<file path="src/rtl/control_cursa_pkg.sv">
// control_cursa_pkg
// Shared definitions for the race sequencer: FSM state codes (also shown on
// the debug LEDs through `stare`), circuit selector codes, the lap targets of
// each circuit and a helper that decides whether the target has been reached.
package control_cursa_pkg;

    typedef enum logic [2:0] {
        ST_IDLE  = 3'd0,
        ST_RUN   = 3'd1,
        ST_LAP   = 3'd2,
        ST_BLANK = 3'd3,
        ST_STOP  = 3'd4
    } stare_t;

    localparam logic [1:0] CIRC_RESET     = 2'b00;
    localparam logic [1:0] CIRC_1         = 2'b01;
    localparam logic [1:0] CIRC_CURBE     = 2'b10;
    localparam logic [1:0] CIRC_ANDURANTA = 2'b11;

    localparam logic [3:0] TURE_CIRC_1 = 4'd1;
    localparam logic [3:0] TURE_CURBE  = 4'd10;
    localparam logic [3:0] TURE_MAX    = 4'd15;

    // Endurance mode has no target: the car keeps lapping until the selector
    // goes back to CIRC_RESET.
    function automatic logic target_atins(input logic [1:0] circ, input logic [3:0] ture);
        logic atins;
        atins = 1'b0;
        case (circ)
            CIRC_1:     atins = (ture >= TURE_CIRC_1);
            CIRC_CURBE: atins = (ture >= TURE_CURBE);
            default:    atins = 1'b0;
        endcase
        return atins;
    endfunction

endpackage

</file>
<file path="src/rtl/control_cursa_sincronizator.sv">
// sincronizator_intrare
// Two-flop synchronizer for asynchronous level inputs (line sensors, start
// button). Each bit is synchronized independently.
// Ports:
//   clk   - system clock
//   rst   - asynchronous active-high reset, clears both stages
//   d_in  - asynchronous inputs
//   q_out - inputs synchronized to clk, two cycles of latency
module sincronizator_intrare #(
    parameter int WIDTH = 1
) (
    input  logic             clk,
    input  logic             rst,
    input  logic [WIDTH-1:0] d_in,
    output logic [WIDTH-1:0] q_out
);

    logic [WIDTH-1:0] meta_q;
    logic [WIDTH-1:0] sync_q;

    // First stage may go metastable; only the second stage is used downstream.
    always_ff @(posedge clk or posedge rst) begin
        if (rst) begin
            meta_q <= '0;
            sync_q <= '0;
        end else begin
            meta_q <= d_in;
            sync_q <= meta_q;
        end
    end

    assign q_out = sync_q;

endmodule

</file>
<file path="src/rtl/control_cursa.sv">
// control_cursa
// Race sequencer for the line-follower car: synchronizes the five line
// sensors and the start button, debounces the finish-line pattern, counts
// laps, and decides when the motors may run or must brake.
// Optional feature: define CONTROL_CURSA_LOST_LINE_EN to build the line-loss
// watchdog (stops the car with `eroare` after LOST_CYC all-white cycles).
// Ports:
//   clk, rst               - clock, asynchronous active-high reset
//   start                  - start button level (asynchronous)
//   circuit[1:0]           - mode: 00 idle, 01 circuit 1, 10 curves, 11 endurance
//   senzor_1 .. senzor_5   - line sensors, 1 = black (asynchronous)
//   run_en / frana         - motors may follow the line / brake override
//   count_ture[3:0]        - laps completed (saturates at 15)
//   tact_count             - one-cycle pulse per counted lap
//   done / eroare          - target reached / line lost
//   stare[2:0]             - current state code for debug LEDs
module control_cursa #(
    parameter int DEBOUNCE_CYC = 1000,
    parameter int BLANK_CYC    = 50_000_000,
    parameter int LOST_CYC     = 25_000_000
) (
    input  logic       clk,
    input  logic       rst,
    input  logic       start,
    input  logic [1:0] circuit,
    input  logic       senzor_1,
    input  logic       senzor_2,
    input  logic       senzor_3,
    input  logic       senzor_4,
    input  logic       senzor_5,
    output logic       run_en,
    output logic       frana,
    output logic [3:0] count_ture,
    output logic       tact_count,
    output logic       done,
    output logic       eroare,
    output logic [2:0] stare
);

    import control_cursa_pkg::*;

    localparam int DEB_W   = $clog2(DEBOUNCE_CYC + 1);
    localparam int BLANK_W = $clog2(BLANK_CYC + 1);
    localparam logic [DEB_W-1:0]   DEB_LAST   = DEB_W'(DEBOUNCE_CYC - 1);
    localparam logic [BLANK_W-1:0] BLANK_LAST = BLANK_W'(BLANK_CYC - 1);

    logic [5:0] sync_bus;
    logic [4:0] sens_s;
    logic       start_s;
    logic       fin;
    logic       start_rise;
    logic       blank_gata;
    logic       lost_hit;

    stare_t             state_q, state_d;
    logic [1:0]         circ_q, circ_d;
    logic [DEB_W-1:0]   deb_cnt_q, deb_cnt_d;
    logic [BLANK_W-1:0] blank_cnt_q, blank_cnt_d;
    logic [3:0]         count_q, count_d;
    logic               start_prev_q, start_prev_d;

    sincronizator_intrare #(.WIDTH(6)) u_sync (
        .clk   (clk),
        .rst   (rst),
        .d_in  ({start, senzor_5, senzor_4, senzor_3, senzor_2, senzor_1}),
        .q_out (sync_bus)
    );

    assign sens_s     = sync_bus[4:0];
    assign start_s    = sync_bus[5];
    // The middle sensor is excluded: the finish line is a full-width stripe
    // while the track line itself only covers the centre.
    assign fin        = sens_s[0] & sens_s[1] & sens_s[3] & sens_s[4];
    assign start_rise = start_s & ~start_prev_q;
    assign blank_gata = (blank_cnt_q == BLANK_LAST);

`ifdef CONTROL_CURSA_LOST_LINE_EN
    localparam int LOST_W = $clog2(LOST_CYC + 1);
    localparam logic [LOST_W-1:0] LOST_LAST = LOST_W'(LOST_CYC - 1);

    logic [LOST_W-1:0] lost_cnt_q, lost_cnt_d;
    logic              err_q, err_d;
    logic              linie_pierduta;
    logic              in_cursa;

    assign linie_pierduta = (sens_s == 5'b00000);
    assign in_cursa       = (state_q == ST_RUN) || (state_q == ST_BLANK);
    assign lost_hit       = in_cursa && linie_pierduta && (lost_cnt_q == LOST_LAST);

    // Watchdog: counts consecutive all-white cycles while racing; err flags
    // that the next STOP is an error stop rather than a finished race.
    always_comb begin
        lost_cnt_d = '0;
        err_d      = err_q;
        if (circuit == CIRC_RESET) begin
            err_d = 1'b0;
        end else begin
            if (in_cursa && linie_pierduta) begin
                lost_cnt_d = lost_cnt_q + 1'b1;
            end
            if (lost_hit) begin
                err_d = 1'b1;
            end
        end
    end

    always_ff @(posedge clk or posedge rst) begin
        if (rst) begin
            lost_cnt_q <= '0;
            err_q      <= 1'b0;
        end else begin
            lost_cnt_q <= lost_cnt_d;
            err_q      <= err_d;
        end
    end
`else
    localparam int unused_lost_cyc = LOST_CYC;
    logic unused_senzor_3;
    logic err_q;

    assign unused_senzor_3 = sens_s[2];
    assign lost_hit        = 1'b0;
    assign err_q           = 1'b0;
`endif

    // State and datapath registers.
    always_ff @(posedge clk or posedge rst) begin
        if (rst) begin
            state_q      <= ST_IDLE;
            circ_q       <= CIRC_RESET;
            deb_cnt_q    <= '0;
            blank_cnt_q  <= '0;
            count_q      <= '0;
            start_prev_q <= 1'b0;
        end else begin
            state_q      <= state_d;
            circ_q       <= circ_d;
            deb_cnt_q    <= deb_cnt_d;
            blank_cnt_q  <= blank_cnt_d;
            count_q      <= count_d;
            start_prev_q <= start_prev_d;
        end
    end

    // Next state. Selecting CIRC_RESET returns to IDLE from anywhere and
    // outranks a simultaneous start edge.
    always_comb begin
        state_d = state_q;
        if (circuit == CIRC_RESET) begin
            state_d = ST_IDLE;
        end else begin
            case (state_q)
                ST_IDLE:  if (start_rise) state_d = ST_RUN;
                ST_RUN: begin
                    if (lost_hit)                          state_d = ST_STOP;
                    else if (fin && deb_cnt_q == DEB_LAST) state_d = ST_LAP;
                end
                ST_LAP:   state_d = target_atins(circ_q, count_q) ? ST_STOP : ST_BLANK;
                ST_BLANK: begin
                    if (lost_hit)                state_d = ST_STOP;
                    else if (blank_gata && !fin) state_d = ST_RUN;
                end
                ST_STOP:  state_d = ST_STOP;
                default:  state_d = ST_IDLE;
            endcase
        end
    end

    // Counters and latched mode. Debounce and blanking counters only live in
    // their own state, so they are always zero on entry.
    always_comb begin
        circ_d       = circ_q;
        deb_cnt_d    = '0;
        blank_cnt_d  = '0;
        count_d      = count_q;
        start_prev_d = start_s;
        if (circuit == CIRC_RESET) begin
            count_d = '0;
        end else begin
            if (state_q == ST_IDLE && start_rise) begin
                circ_d = circuit;
            end
            if (state_q == ST_RUN && fin) begin
                deb_cnt_d = deb_cnt_q + 1'b1;
            end
            if (state_q == ST_RUN && state_d == ST_LAP && count_q != TURE_MAX) begin
                count_d = count_q + 4'd1;
            end
            if (state_q == ST_BLANK) begin
                blank_cnt_d = blank_gata ? blank_cnt_q : blank_cnt_q + 1'b1;
            end
        end
    end

    // Moore output decode of the registered state.
    always_comb begin
        run_en     = 1'b0;
        frana      = 1'b1;
        tact_count = 1'b0;
        done       = 1'b0;
        eroare     = 1'b0;
        case (state_q)
            ST_RUN, ST_BLANK: begin
                run_en = 1'b1;
                frana  = 1'b0;
            end
            ST_LAP: begin
                run_en     = 1'b1;
                frana      = 1'b0;
                tact_count = 1'b1;
            end
            ST_STOP: begin
                done   = ~err_q;
                eroare = err_q;
            end
            default: ;
        endcase
    end

    assign count_ture = count_q;
    assign stare      = state_q;

endmodule

</file>
<file path="config.mk">
export PLATFORM = asap7
export DESIGN_NAME = control_cursa
export DESIGN_NICKNAME = d
export VERILOG_FILES = /design/src/rtl/control_cursa_pkg.sv /design/src/rtl/control_cursa_sincronizator.sv /design/src/rtl/control_cursa.sv
export SDC_FILE = /design/constraint.sdc
export NUM_CORES = 1
export LEC_CHECK = 0
export ABC_AREA = 1
export BUFFER_PORTS_ARGS = -buffer_cell BUFx3_ASAP7_75t_R
export CORE_MARGIN = 1.5
export CORE_UTILIZATION = 39
export CORNER = BC
export DETAILED_ROUTE_END_ITERATION = 8
export GPL_TIMING_DRIVEN = 0
export PLACE_DENSITY = 0.65
export SLEW_MARGIN = 0
export SYNTH_ARGS = -nofsm -noshare
export SYNTH_HDL_FRONTEND = slang
export SYNTH_HIERARCHICAL = 1
export SYNTH_MINIMUM_KEEP_SIZE = 0
export SYNTH_SLANG_ARGS = --single-unit
</file>
<file path="constraint.sdc">
# times in ps, capacitances in fF
create_clock -name clk -period 185 [get_ports clk]
set_input_delay 9.25 -clock clk [delete_from_list [all_inputs] [get_ports clk]]
set_output_delay 9.25 -clock clk [all_outputs]
set_load 2 [all_outputs]
</file>
==> impl_results.md, run 1 <==
- Outcome: complete, but fails checks
- Failing checks: setup timing
- Startpoint types: flop
- PwrDens: 12300 nW/µm²
- DRT Wirelength: 797 µm
- Final total power: 0.752 mW
- Share of layout cells above drive strength 1: 0.373
- Post-route cell area: 61.1 µm²
- Syn Inst Count: 331
- First-pass GRT wire length: 1380 µm
- Tmin final: 198 ps
- Final critical-path share of the clock period: 1.07
- Vias per Instance: 5.62
- RSZ-0062 raised after global routing: yes
- Number of CTS-inserted buffers: 5
- DR vias: 3148
- Setup violators final: 15
- CP Capture Type: flop
- Vias in the first global route: 3125
- Fin. Hold Viols: 0
- CP Max Fanout: 7
- # port buffers: 19
- Worst-Margin Slew: 72.7 ps
- Hold Crit Class: input pin to async pin
- Dpl ws: -29.6 ps
- Final worst slack: -13.1 ps
- Max-cap violations: 0
- Clock transition at path regs: 24 ps
- Gr ovfl total: 0
- Commonest cells after routing, fill and taps aside: DFFASRHQNx1, TIEHIx1, BUFx3, INVx1
- Die ar.: 194 µm²
- GP Congestion: 0.498
- Number of diodes: 0
- Worst EP required: 215 ps
- Filler cell count: 611
- Worst r2r path cells: 8
- Rows: 40
- Placed Area: 53.6 µm²
- TritonRoute pass-1 iters: 3
- Relative slew slack: 0.773
- CTS Root Cell: BUFx4
- Synth warn: 33
- Core area: 118 µm²
- Die height: 13.9 µm
- Setup TNS Final: -115 ps
- Capturing point of the worst reg2reg path: blank_cnt_q[20]$_DFFE_PP0P_
- IO Count: 22
- Post-layout util: 0.519
- Residual DRC count: 0
- Static Leak: 32.7 nW
- Worst endpoint data arrival time: 228 ps
- NumNets Final: 489
- Routed length per instance: 1.42 µm
- GR Util All Layers: 0.0523
- Fmax: 5050 MHz
- CTS tree: built
- Largest net degree at the start of global routing: 23
- Crit Path Class: flop to flop
- 1st-iter DRT viols: 45
- Dpl cells: 486
- FF-to-FF Start: blank_cnt_q[1]$_DFFE_PP0P_
- Synth Cell Area: 46.7 µm²
- Layout Area Growth over Synthesis: 30.9%
- Clock latency on the worst-skew pair: 45 ps
- Worst setup path start: blank_cnt_q[1]$_DFFE_PP0P_
- Post-DRT Antenna Nets: 0
- R2r setup slk: -13 ps
- Final Max Slew Viols: 0
- Clock sinks: 56
- Peak supply drop: 5310 µV
- Die X: 13.9 µm
- Clk_skew: 4.25 ps
- Avg Cell Area, Syn: 0.141 µm²
- Initial Utilization: 0.396
- WHS: 0.774 ps
- Placed wire-length estimate: 559 µm
- Non-filler cells in the finished layout: 560
- CTS max path bufs: 2
- CTS H-tree depth: 2
## report_power, final
group	internal (mW)	switching [mW]	total, mW
Combinational	0.0588	0.0833	0.142
Sequential	0.291	0.0126	0.304
Clock	0.163	0.143	0.306
## worst max-delay path: stages, from the launching register on
cell         delay (ps)
DFFASRHQNx1          51
NOR2x2               15
NAND2x2              12
NOR2x2               13
AND2x4               18
NAND2x2              14
NOR2x2               20
NAND2x1              16
AND3x2               21
## worst max-delay path by stage
stage | to | slack (ps)
2_1_floorplan | blank_cnt_q[20]$_DFFE_PP0P_ | -14
3_3_place_gp | blank_cnt_q[23]$_DFFE_PP0P_ | -28
3_5_place_dp | blank_cnt_q[20]$_DFFE_PP0P_ | -30
4_1_cts | blank_cnt_q[25]$_DFFE_PP0P_ | -17
5_1_grt | blank_cnt_q[20]$_DFFE_PP0P_ | -20
6_report | blank_cnt_q[20]$_DFFE_PP0P_ | -13
## area by class of cell
| class | count | area [µm²] | share of cell area |
|---|---|---|---|
| tie | 57 | 2.49 | 0.0408 |
| clock buffer | 8 | 1.15 | 0.0189 |
| inverter | 60 | 3.13 | 0.0513 |
| multi-input combinational | 209 | 22.8 | 0.374 |
| tap | 80 | 2.33 | 0.0382 |
| timing repair buffer | 87 | 7.63 | 0.125 |
| sequential | 56 | 21.2 | 0.347 |
| buffer | 3 | 0.277 | 0.00453 |
## repair_timing
| action | in CTS | in global routing |
|---|---|---|
| setup buffers | 29 | 9 |
| resized for setup | 11 | 8 |
| hold buffers | 29 | 0 |
| pin swaps | 18 | 14 |
| hold endpoints to repair | 28 | 0 |
| endpoints found under the setup margin | 28 | 22 |
## metal layers
layer  vias to the layer above  GRT usage  wire length, µm
M7                           -          0                0
M6                           0          0                0
M5                           0     0.0148               20
M4                          23     0.0122               47
M3                         112      0.115              425
M2                        1742      0.111              303
M1                        1271          -                -
## registers in the layout (all words and copies together) (netlist names)
name           count
u_sync/meta_q      5
start_prev_q       1
blank_cnt_q       26
circ_q             2
stare              3
count_ture         4
deb_cnt_q         10
u_sync/q_out       5
Power figures use the tool's default switching activity.
==> run 2, diff against run 1 <==
- ABC_AREA: 1 -> 0
- PLACE_DENSITY: 0.65 -> 0.66
==> run 2 against run 1 <==
  * The run still ends with setup timing unresolved
  * Critical path depth fell by 1
  * Final area fell by 10%
  * Hold slack improved by 2.2 ps
  * Non-clock buffer count rose by 14
  * Area after synthesis fell by 14%
  * Sequential cell count did not move
  * Sequential share of layout area rose by 4.1 points
  * Utilization rose by 2.1 points
  * Critical endpoint is now count_ture[1]$_DFFE_PP0P_
==> impl_results.md, run 2 <==
- Outcome: complete, but fails checks
- Failing checks: setup timing
- Clock sinks: 56
- Worst-Margin Slew: 93.3 ps
- Vias in the first global route: 2866
- Post-DRT Antenna Nets: 0
- Initial Utilization: 0.397
- RSZ-0062 raised after global routing: yes
- Worst EP required: 219 ps
- GR Util All Layers: 0.0541
- Register Area: 21.2 µm²
- DR vias: 2989
- Crit-path cells: OR4x1 -> OR4x1 -> OR5x1 -> AO221x1 -> BUFx6f -> NAND2x2 -> AND3x2
- Rows: 37
- WHS: 3.00 ps
- Layout Area Growth over Synthesis: 35.7%
- Critical Path Most Common Cell: OR4x1
- PwrDens: 11900 nW/µm²
- Syn Inst Count: 268
- GP Congestion: 0.515
- # port buffers: 19
- Relative slew slack: 0.709
- Tmin final: 231 ps
- TritonRoute pass-1 iters: 3
- Clock transition at path regs: 44 ps
- Bufs and invs on worst path: 1
- Max-cap violations: 0
- Synth warn: 33
- FF-to-FF Start: blank_cnt_q[13]$_DFFE_PP0P_
- Final Max Slew Viols: 0
- Gr ovfl total: 0
- Largest net degree at the start of global routing: 22
- Placed wire-length estimate: 515 µm
- Die height: 13.2 µm
- Largest Register: blank_cnt_q
- Die X: 13.2 µm
- Final total power: 0.650 mW
- Core area: 101 µm²
- Static Leak: 30.7 nW
- CTS max path bufs: 2
- Share of layout cells above drive strength 1: 0.393
- Avg Cell Area, Syn: 0.150 µm²
- Worst min-delay path startpoint: senzor_2
- Multi-input gate area: 16.9 µm²
- Biggest regs: blank_cnt_q (26), deb_cnt_q (10)
- CP Capture Type: flop
- Final critical-path share of the clock period: 1.25
- Top delay family on crit path: simple AND/OR/NAND/NOR gates
- Die ar.: 173 µm²
- Commonest cells after routing, fill and taps aside: BUFx3, DFFASRHQNx1, TIEHIx1, BUFx2, AND3x1
- CTS H-tree depth: 2
- Biggest cell delay along the critical path: 50 ps
- Vias per Instance: 5.99
- Fin. Hold Viols: 0
- R2r setup slk: -46 ps
- Worst r2r path cells: 7
- Worst endpoint data arrival time: 264 ps
- Peak supply drop: 4170 µV
- Routed length per instance: 1.53 µm
- CTS Root Cell: BUFx2
- NumNets Final: 434
- First-pass GRT wire length: 1280 µm
- Commonest non-fill, non-tap cell in the layout: BUFx3
- 1st-iter DRT viols: 85
- Residual DRC count: 0
- Number of CTS-inserted buffers: 5
- Fmax: 4340 MHz
- Synth Cell Area: 40.3 µm²
- DRT Wirelength: 765 µm
- Final worst slack: -45.6 ps
- Setup violators final: 30
- Crit Path Class: flop to flop
- Hold Crit Class: input pin to flop
- Filler cell count: 526
- WHS Endpoint: u_sync/meta_q[1]$_DFF_PP0_
- CP Max Fanout: 5
- Capturing point of the worst reg2reg path: count_ture[1]$_DFFE_PP0P_
- IO Count: 22
- Clk_skew: 6.83 ps
- Number of flip-flops in the largest register: 26
- Number of diodes: 0
- CTS tree: built
- Worst path slowest cell: DFFASRHQNx1
- Startpoint types: flop
- Hold Path Cell Cnt: 5
- Clock latency on the worst-skew pair: 48 ps
## run 2: changes by cell type in the layout (fill, tap and decap cells not counted), sizes merged, moves of 9 or more
cell	previous run	this run
NOR2	44	5
INV	60	34
OR4	3	12
AOI21	13	4
BUF	98	109
NAND3	11	0
OR2	1	12
AO21	17	8
NAND2	41	26
OR3	0	16
## run 2: repair_timing
action	CTS	global route
hold endpoints to repair	30	0
endpoints found under the setup margin	33	34
resized for setup	9	5
pin swaps	30	26
setup buffers	32	15
hold buffers	30	0
## run 2: tightest hold or removal path: stages
cell,delay [ps]
BUFx2,10
BUFx2,12
BUFx2,12
BUFx3,11
BUFx2,12
## run 2: through the flow
step	TNS, ps	area [µm²]	util	cells	setup WS (ps)
2_1_floorplan	-581	42.8	-	322	-49.6
3_3_place_gp	-865	46.6	0.460	415	-61.3
3_5_place_dp	-887	47.1	0.464	417	-62.1
4_1_cts	-892	53.3	0.526	486	-48.4
5_1_grt	-1010	54.7	0.539	499	-50.7
6_report	-856	54.7	0.539	499	-45.6
## run 2: report_power, final
| part | switching (mW) | internal (mW) |
|---|---|---|
| Clock | 0.169 | 0.0563 |
| Sequential | 0.0137 | 0.296 |
| Combinational | 0.0595 | 0.0555 |
| Total | 0.242 | 0.408 |
## run 2: layer usage
metal / part of all wire / GRT usage / up-vias / wire length (µm)
M4: 0.076 / 0.0158 / 21 / 58
M7: 0 / 0 / - / 0
M3: 0.54 / 0.117 / 130 / 411
M2: 0.36 / 0.115 / 1672 / 276
M6: 0 / 0 / 0 / 0
M1: - / - / 1166 / -
M5: 0.026 / 0.0139 / 0 / 20
## run 2: worst max-delay path by stage
stage	start	endpoint	slack (ps)	cells after the start
finish	blank_cnt_q[13]$_DFFE_PP0P_	count_ture[1]$_DFFE_PP0P_	-46	7
global route	blank_cnt_q[14]$_DFFE_PP0P_	count_ture[1]$_DFFE_PP0P_	-51	7
CTS	blank_cnt_q[14]$_DFFE_PP0P_	count_ture[1]$_DFFE_PP0P_	-48	7
detailed placement	blank_cnt_q[1]$_DFFE_PP0P_	blank_cnt_q[19]$_DFFE_PP0P_	-62	6
global placement	blank_cnt_q[3]$_DFFE_PP0P_	blank_cnt_q[19]$_DFFE_PP0P_	-61	6
floorplan	blank_cnt_q[3]$_DFFE_PP0P_	blank_cnt_q[19]$_DFFE_PP0P_	-50	6
## run 2: layout make-up
type | count | area share
repair buffers | 97 | 0.159
clock buffers | 5 | 0.00666
clock inverters | 3 | 0.0101
tie cells | 57 | 0.0456
plain buffers | 7 | 0.0109
well taps | 74 | 0.0394
flip-flops and latches | 56 | 0.388
inverters | 32 | 0.0314
multi-input cells | 168 | 0.308
==> run 3, diff against run 2 <==
- PLACE_DENSITY: 0.66 -> 0.7
==> run 3 against run 2 <==
  * The flow still finishes with violations (setup timing)
  * Via count fell by 2.1%
  * Critical path depth did not move
  * Clock power barely moved
  * Register-to-register slack improved by 2 ps
  * Sequential cell count did not move
  * Global-route usage fell by 0.23 points
  * Clock-buffer cell count rose by 2
  * Sequential share of layout area rose by 0.86 points
  * Largest power group unchanged
  * Highest routed layer unchanged
==> impl_results.md, run 3 (same netlist as run 2, synthesis figures left out) <==
- Outcome: complete, but fails checks
- Failing checks: setup timing
- Worst r2r path cells: 7
- Startpoint types: flop
- Rows: 37
- CTS max path bufs: 2
- Worst min-delay path startpoint: circuit[1]
- Clock sinks: 56
- DR vias: 2927
- Clock latency on the worst-skew pair: 43 ps
- Worst endpoint data arrival time: 259 ps
- GR Util All Layers: 0.0518
- Number of flip-flops in the largest register: 26
- CTS H-tree depth: 2
- IO Count: 22
- Bufs and invs on worst path: 1
- Core area: 101 µm²
- Worst EP required: 215 ps
- Commonest non-fill, non-tap cell in the layout: BUFx3
- PwrDens: 12100 nW/µm²
- First-pass GRT wire length: 1240 µm
- RSZ-0062 raised after global routing: yes
- Final worst slack: -43.9 ps
- DRT Wirelength: 721 µm
- Final total power: 0.650 mW
- CTS Root Cell: BUFx2
- Peak supply drop: 4670 µV
- WHS: 3.08 ps
- Worst-Margin Slew: 83.0 ps
- Relative slew slack: 0.741
- CTS tree: built
- Number of diodes: 0
- Critical Path Most Common Cell: OR4x1
- Post-route cell area: 53.5 µm²
- Biggest cell delay along the critical path: 49 ps
- Final Max Slew Viols: 0
- Max-cap violations: 0
- Fmax: 4370 MHz
- CP Max Fanout: 7
- Hold Path Cell Cnt: 4
- Die ar.: 173 µm²
- # port buffers: 19
- Residual DRC count: 0
- Setup violators final: 30
- CP Capture Type: flop
- NumNets Final: 426
- Number of CTS-inserted buffers: 5
- FF-to-FF Start: blank_cnt_q[13]$_DFFE_PP0P_
- Routed length per instance: 1.47 µm
- Vias in the first global route: 2766
- TritonRoute pass-1 iters: 3
- Static Leak: 28.5 nW
- Clock transition at path regs: 35 ps
- Commonest cells after routing, fill and taps aside: BUFx3, DFFASRHQNx1, TIEHIx1, BUFx2, AND3x1
- 1st-iter DRT viols: 53
- Placed Area: 46.6 µm²
- Worst path slowest cell: DFFASRHQNx1
- R2r setup slk: -44 ps
- Post-DRT Antenna Nets: 0
- Top delay family on crit path: simple AND/OR/NAND/NOR gates
- Crit Path Class: flop to flop
- Die height: 13.2 µm
- Initial Utilization: 0.397
- Capturing point of the worst reg2reg path: count_ture[1]$_DFFE_PP0P_
- WHS Endpoint: circ_q[1]$_DFFE_PP0P_
- Share of layout cells above drive strength 1: 0.379
- Fin. Hold Viols: 0
- Filler cell count: 506
- Crit-path cells: OR4x1 -> OR4x1 -> OR5x1 -> AO221x1 -> BUFx6f -> NAND2x2 -> AND3x2
- Vias per Instance: 5.96
- Gr ovfl total: 0
- Hold Crit Class: input pin to flop
- Largest net degree at the start of global routing: 47
- Clk_skew: 4.86 ps
- Final critical-path share of the clock period: 1.24
- Largest Register: blank_cnt_q
- Placed wire-length estimate: 489 µm
- GP Congestion: 0.519
- Die X: 13.2 µm
- Tmin final: 229 ps
- Biggest regs: blank_cnt_q (26), deb_cnt_q (10)
- Layout Area Growth over Synthesis: 32.8%
-- run 3: area by class of cell --
cell class              count  area [µm²]  area share
multi-input cells         168        16.8       0.315
tie cells                  57        2.49      0.0466
flip-flops and latches     56        21.2       0.397
clock buffers               7       0.671      0.0125
inverters                  32        1.72      0.0321
repair buffers             88        7.60       0.142
well taps                  74        2.16      0.0403
plain buffers               8       0.744      0.0139
clock inverters             1      0.0729     0.00136
-- run 3: how the worst max path moves through the flow --
stage                                      startpoint                     endpoint  cells after the start
final                     blank_cnt_q[13]$_DFFE_PP0P_    count_ture[1]$_DFFE_PP0P_                      7
after floorplan            blank_cnt_q[3]$_DFFE_PP0P_  blank_cnt_q[19]$_DFFE_PP0P_                      6
after global placement     blank_cnt_q[3]$_DFFE_PP0P_  blank_cnt_q[19]$_DFFE_PP0P_                      6
after CTS                  blank_cnt_q[2]$_DFFE_PP0P_  blank_cnt_q[19]$_DFFE_PP0P_                      6
after detailed placement   blank_cnt_q[3]$_DFFE_PP0P_  blank_cnt_q[19]$_DFFE_PP0P_                      6
after global routing      blank_cnt_q[13]$_DFFE_PP0P_    count_ture[1]$_DFFE_PP0P_                      7
-- run 3: layer usage --
metal / global-route usage / wire (µm) / vias to the layer above
M4: 0.0144 / 56 / 13
M7: 0 / 0 / -
M5: 0.00972 / 10 / 0
M6: 0 / 0 / 0
M2: 0.113 / 262 / 1645
M1: - / - / 1150
M3: 0.113 / 391 / 119
-- run 3: per-stage QoR --
step | std cells | setup TNS, ps | utilization | setup WS [ps]
floorplan | 322 | -581 | - | -49.6
global placement | 415 | -852 | 0.460 | -60.6
detailed placement | 415 | -872 | 0.460 | -61.6
CTS | 477 | -863 | 0.512 | -45.4
global route | 491 | -946 | 0.528 | -49.5
finish | 491 | -785 | 0.528 | -43.9
-- run 3: power breakdown --
group / internal [mW] / leakage [nW] / switching [mW] / total [mW]
clock: 0.0843 / 0.538 / 0.138 / 0.223
combinational: 0.0568 / 22.2 / 0.0611 / 0.118
sequential: 0.296 / 5.83 / 0.0138 / 0.309
-- run 3: worst min-delay path: stages --
cell,delay (ps)
BUFx3,11
BUFx2,14
AO21x1,15
BUFx2,12
-- run 3: what timing repair did --
| action | 4_1_cts | 5_1_grt |
|---|---|---|
| hold endpoints to repair | 17 | 1 |
| cloned | 0 | 0 |
| gates resized for setup | 2 | 3 |
| hold buffers | 28 | 1 |
| setup endpoints to repair | 33 | 33 |
| pin swaps | 19 | 14 |
| setup buffers | 26 | 13 |
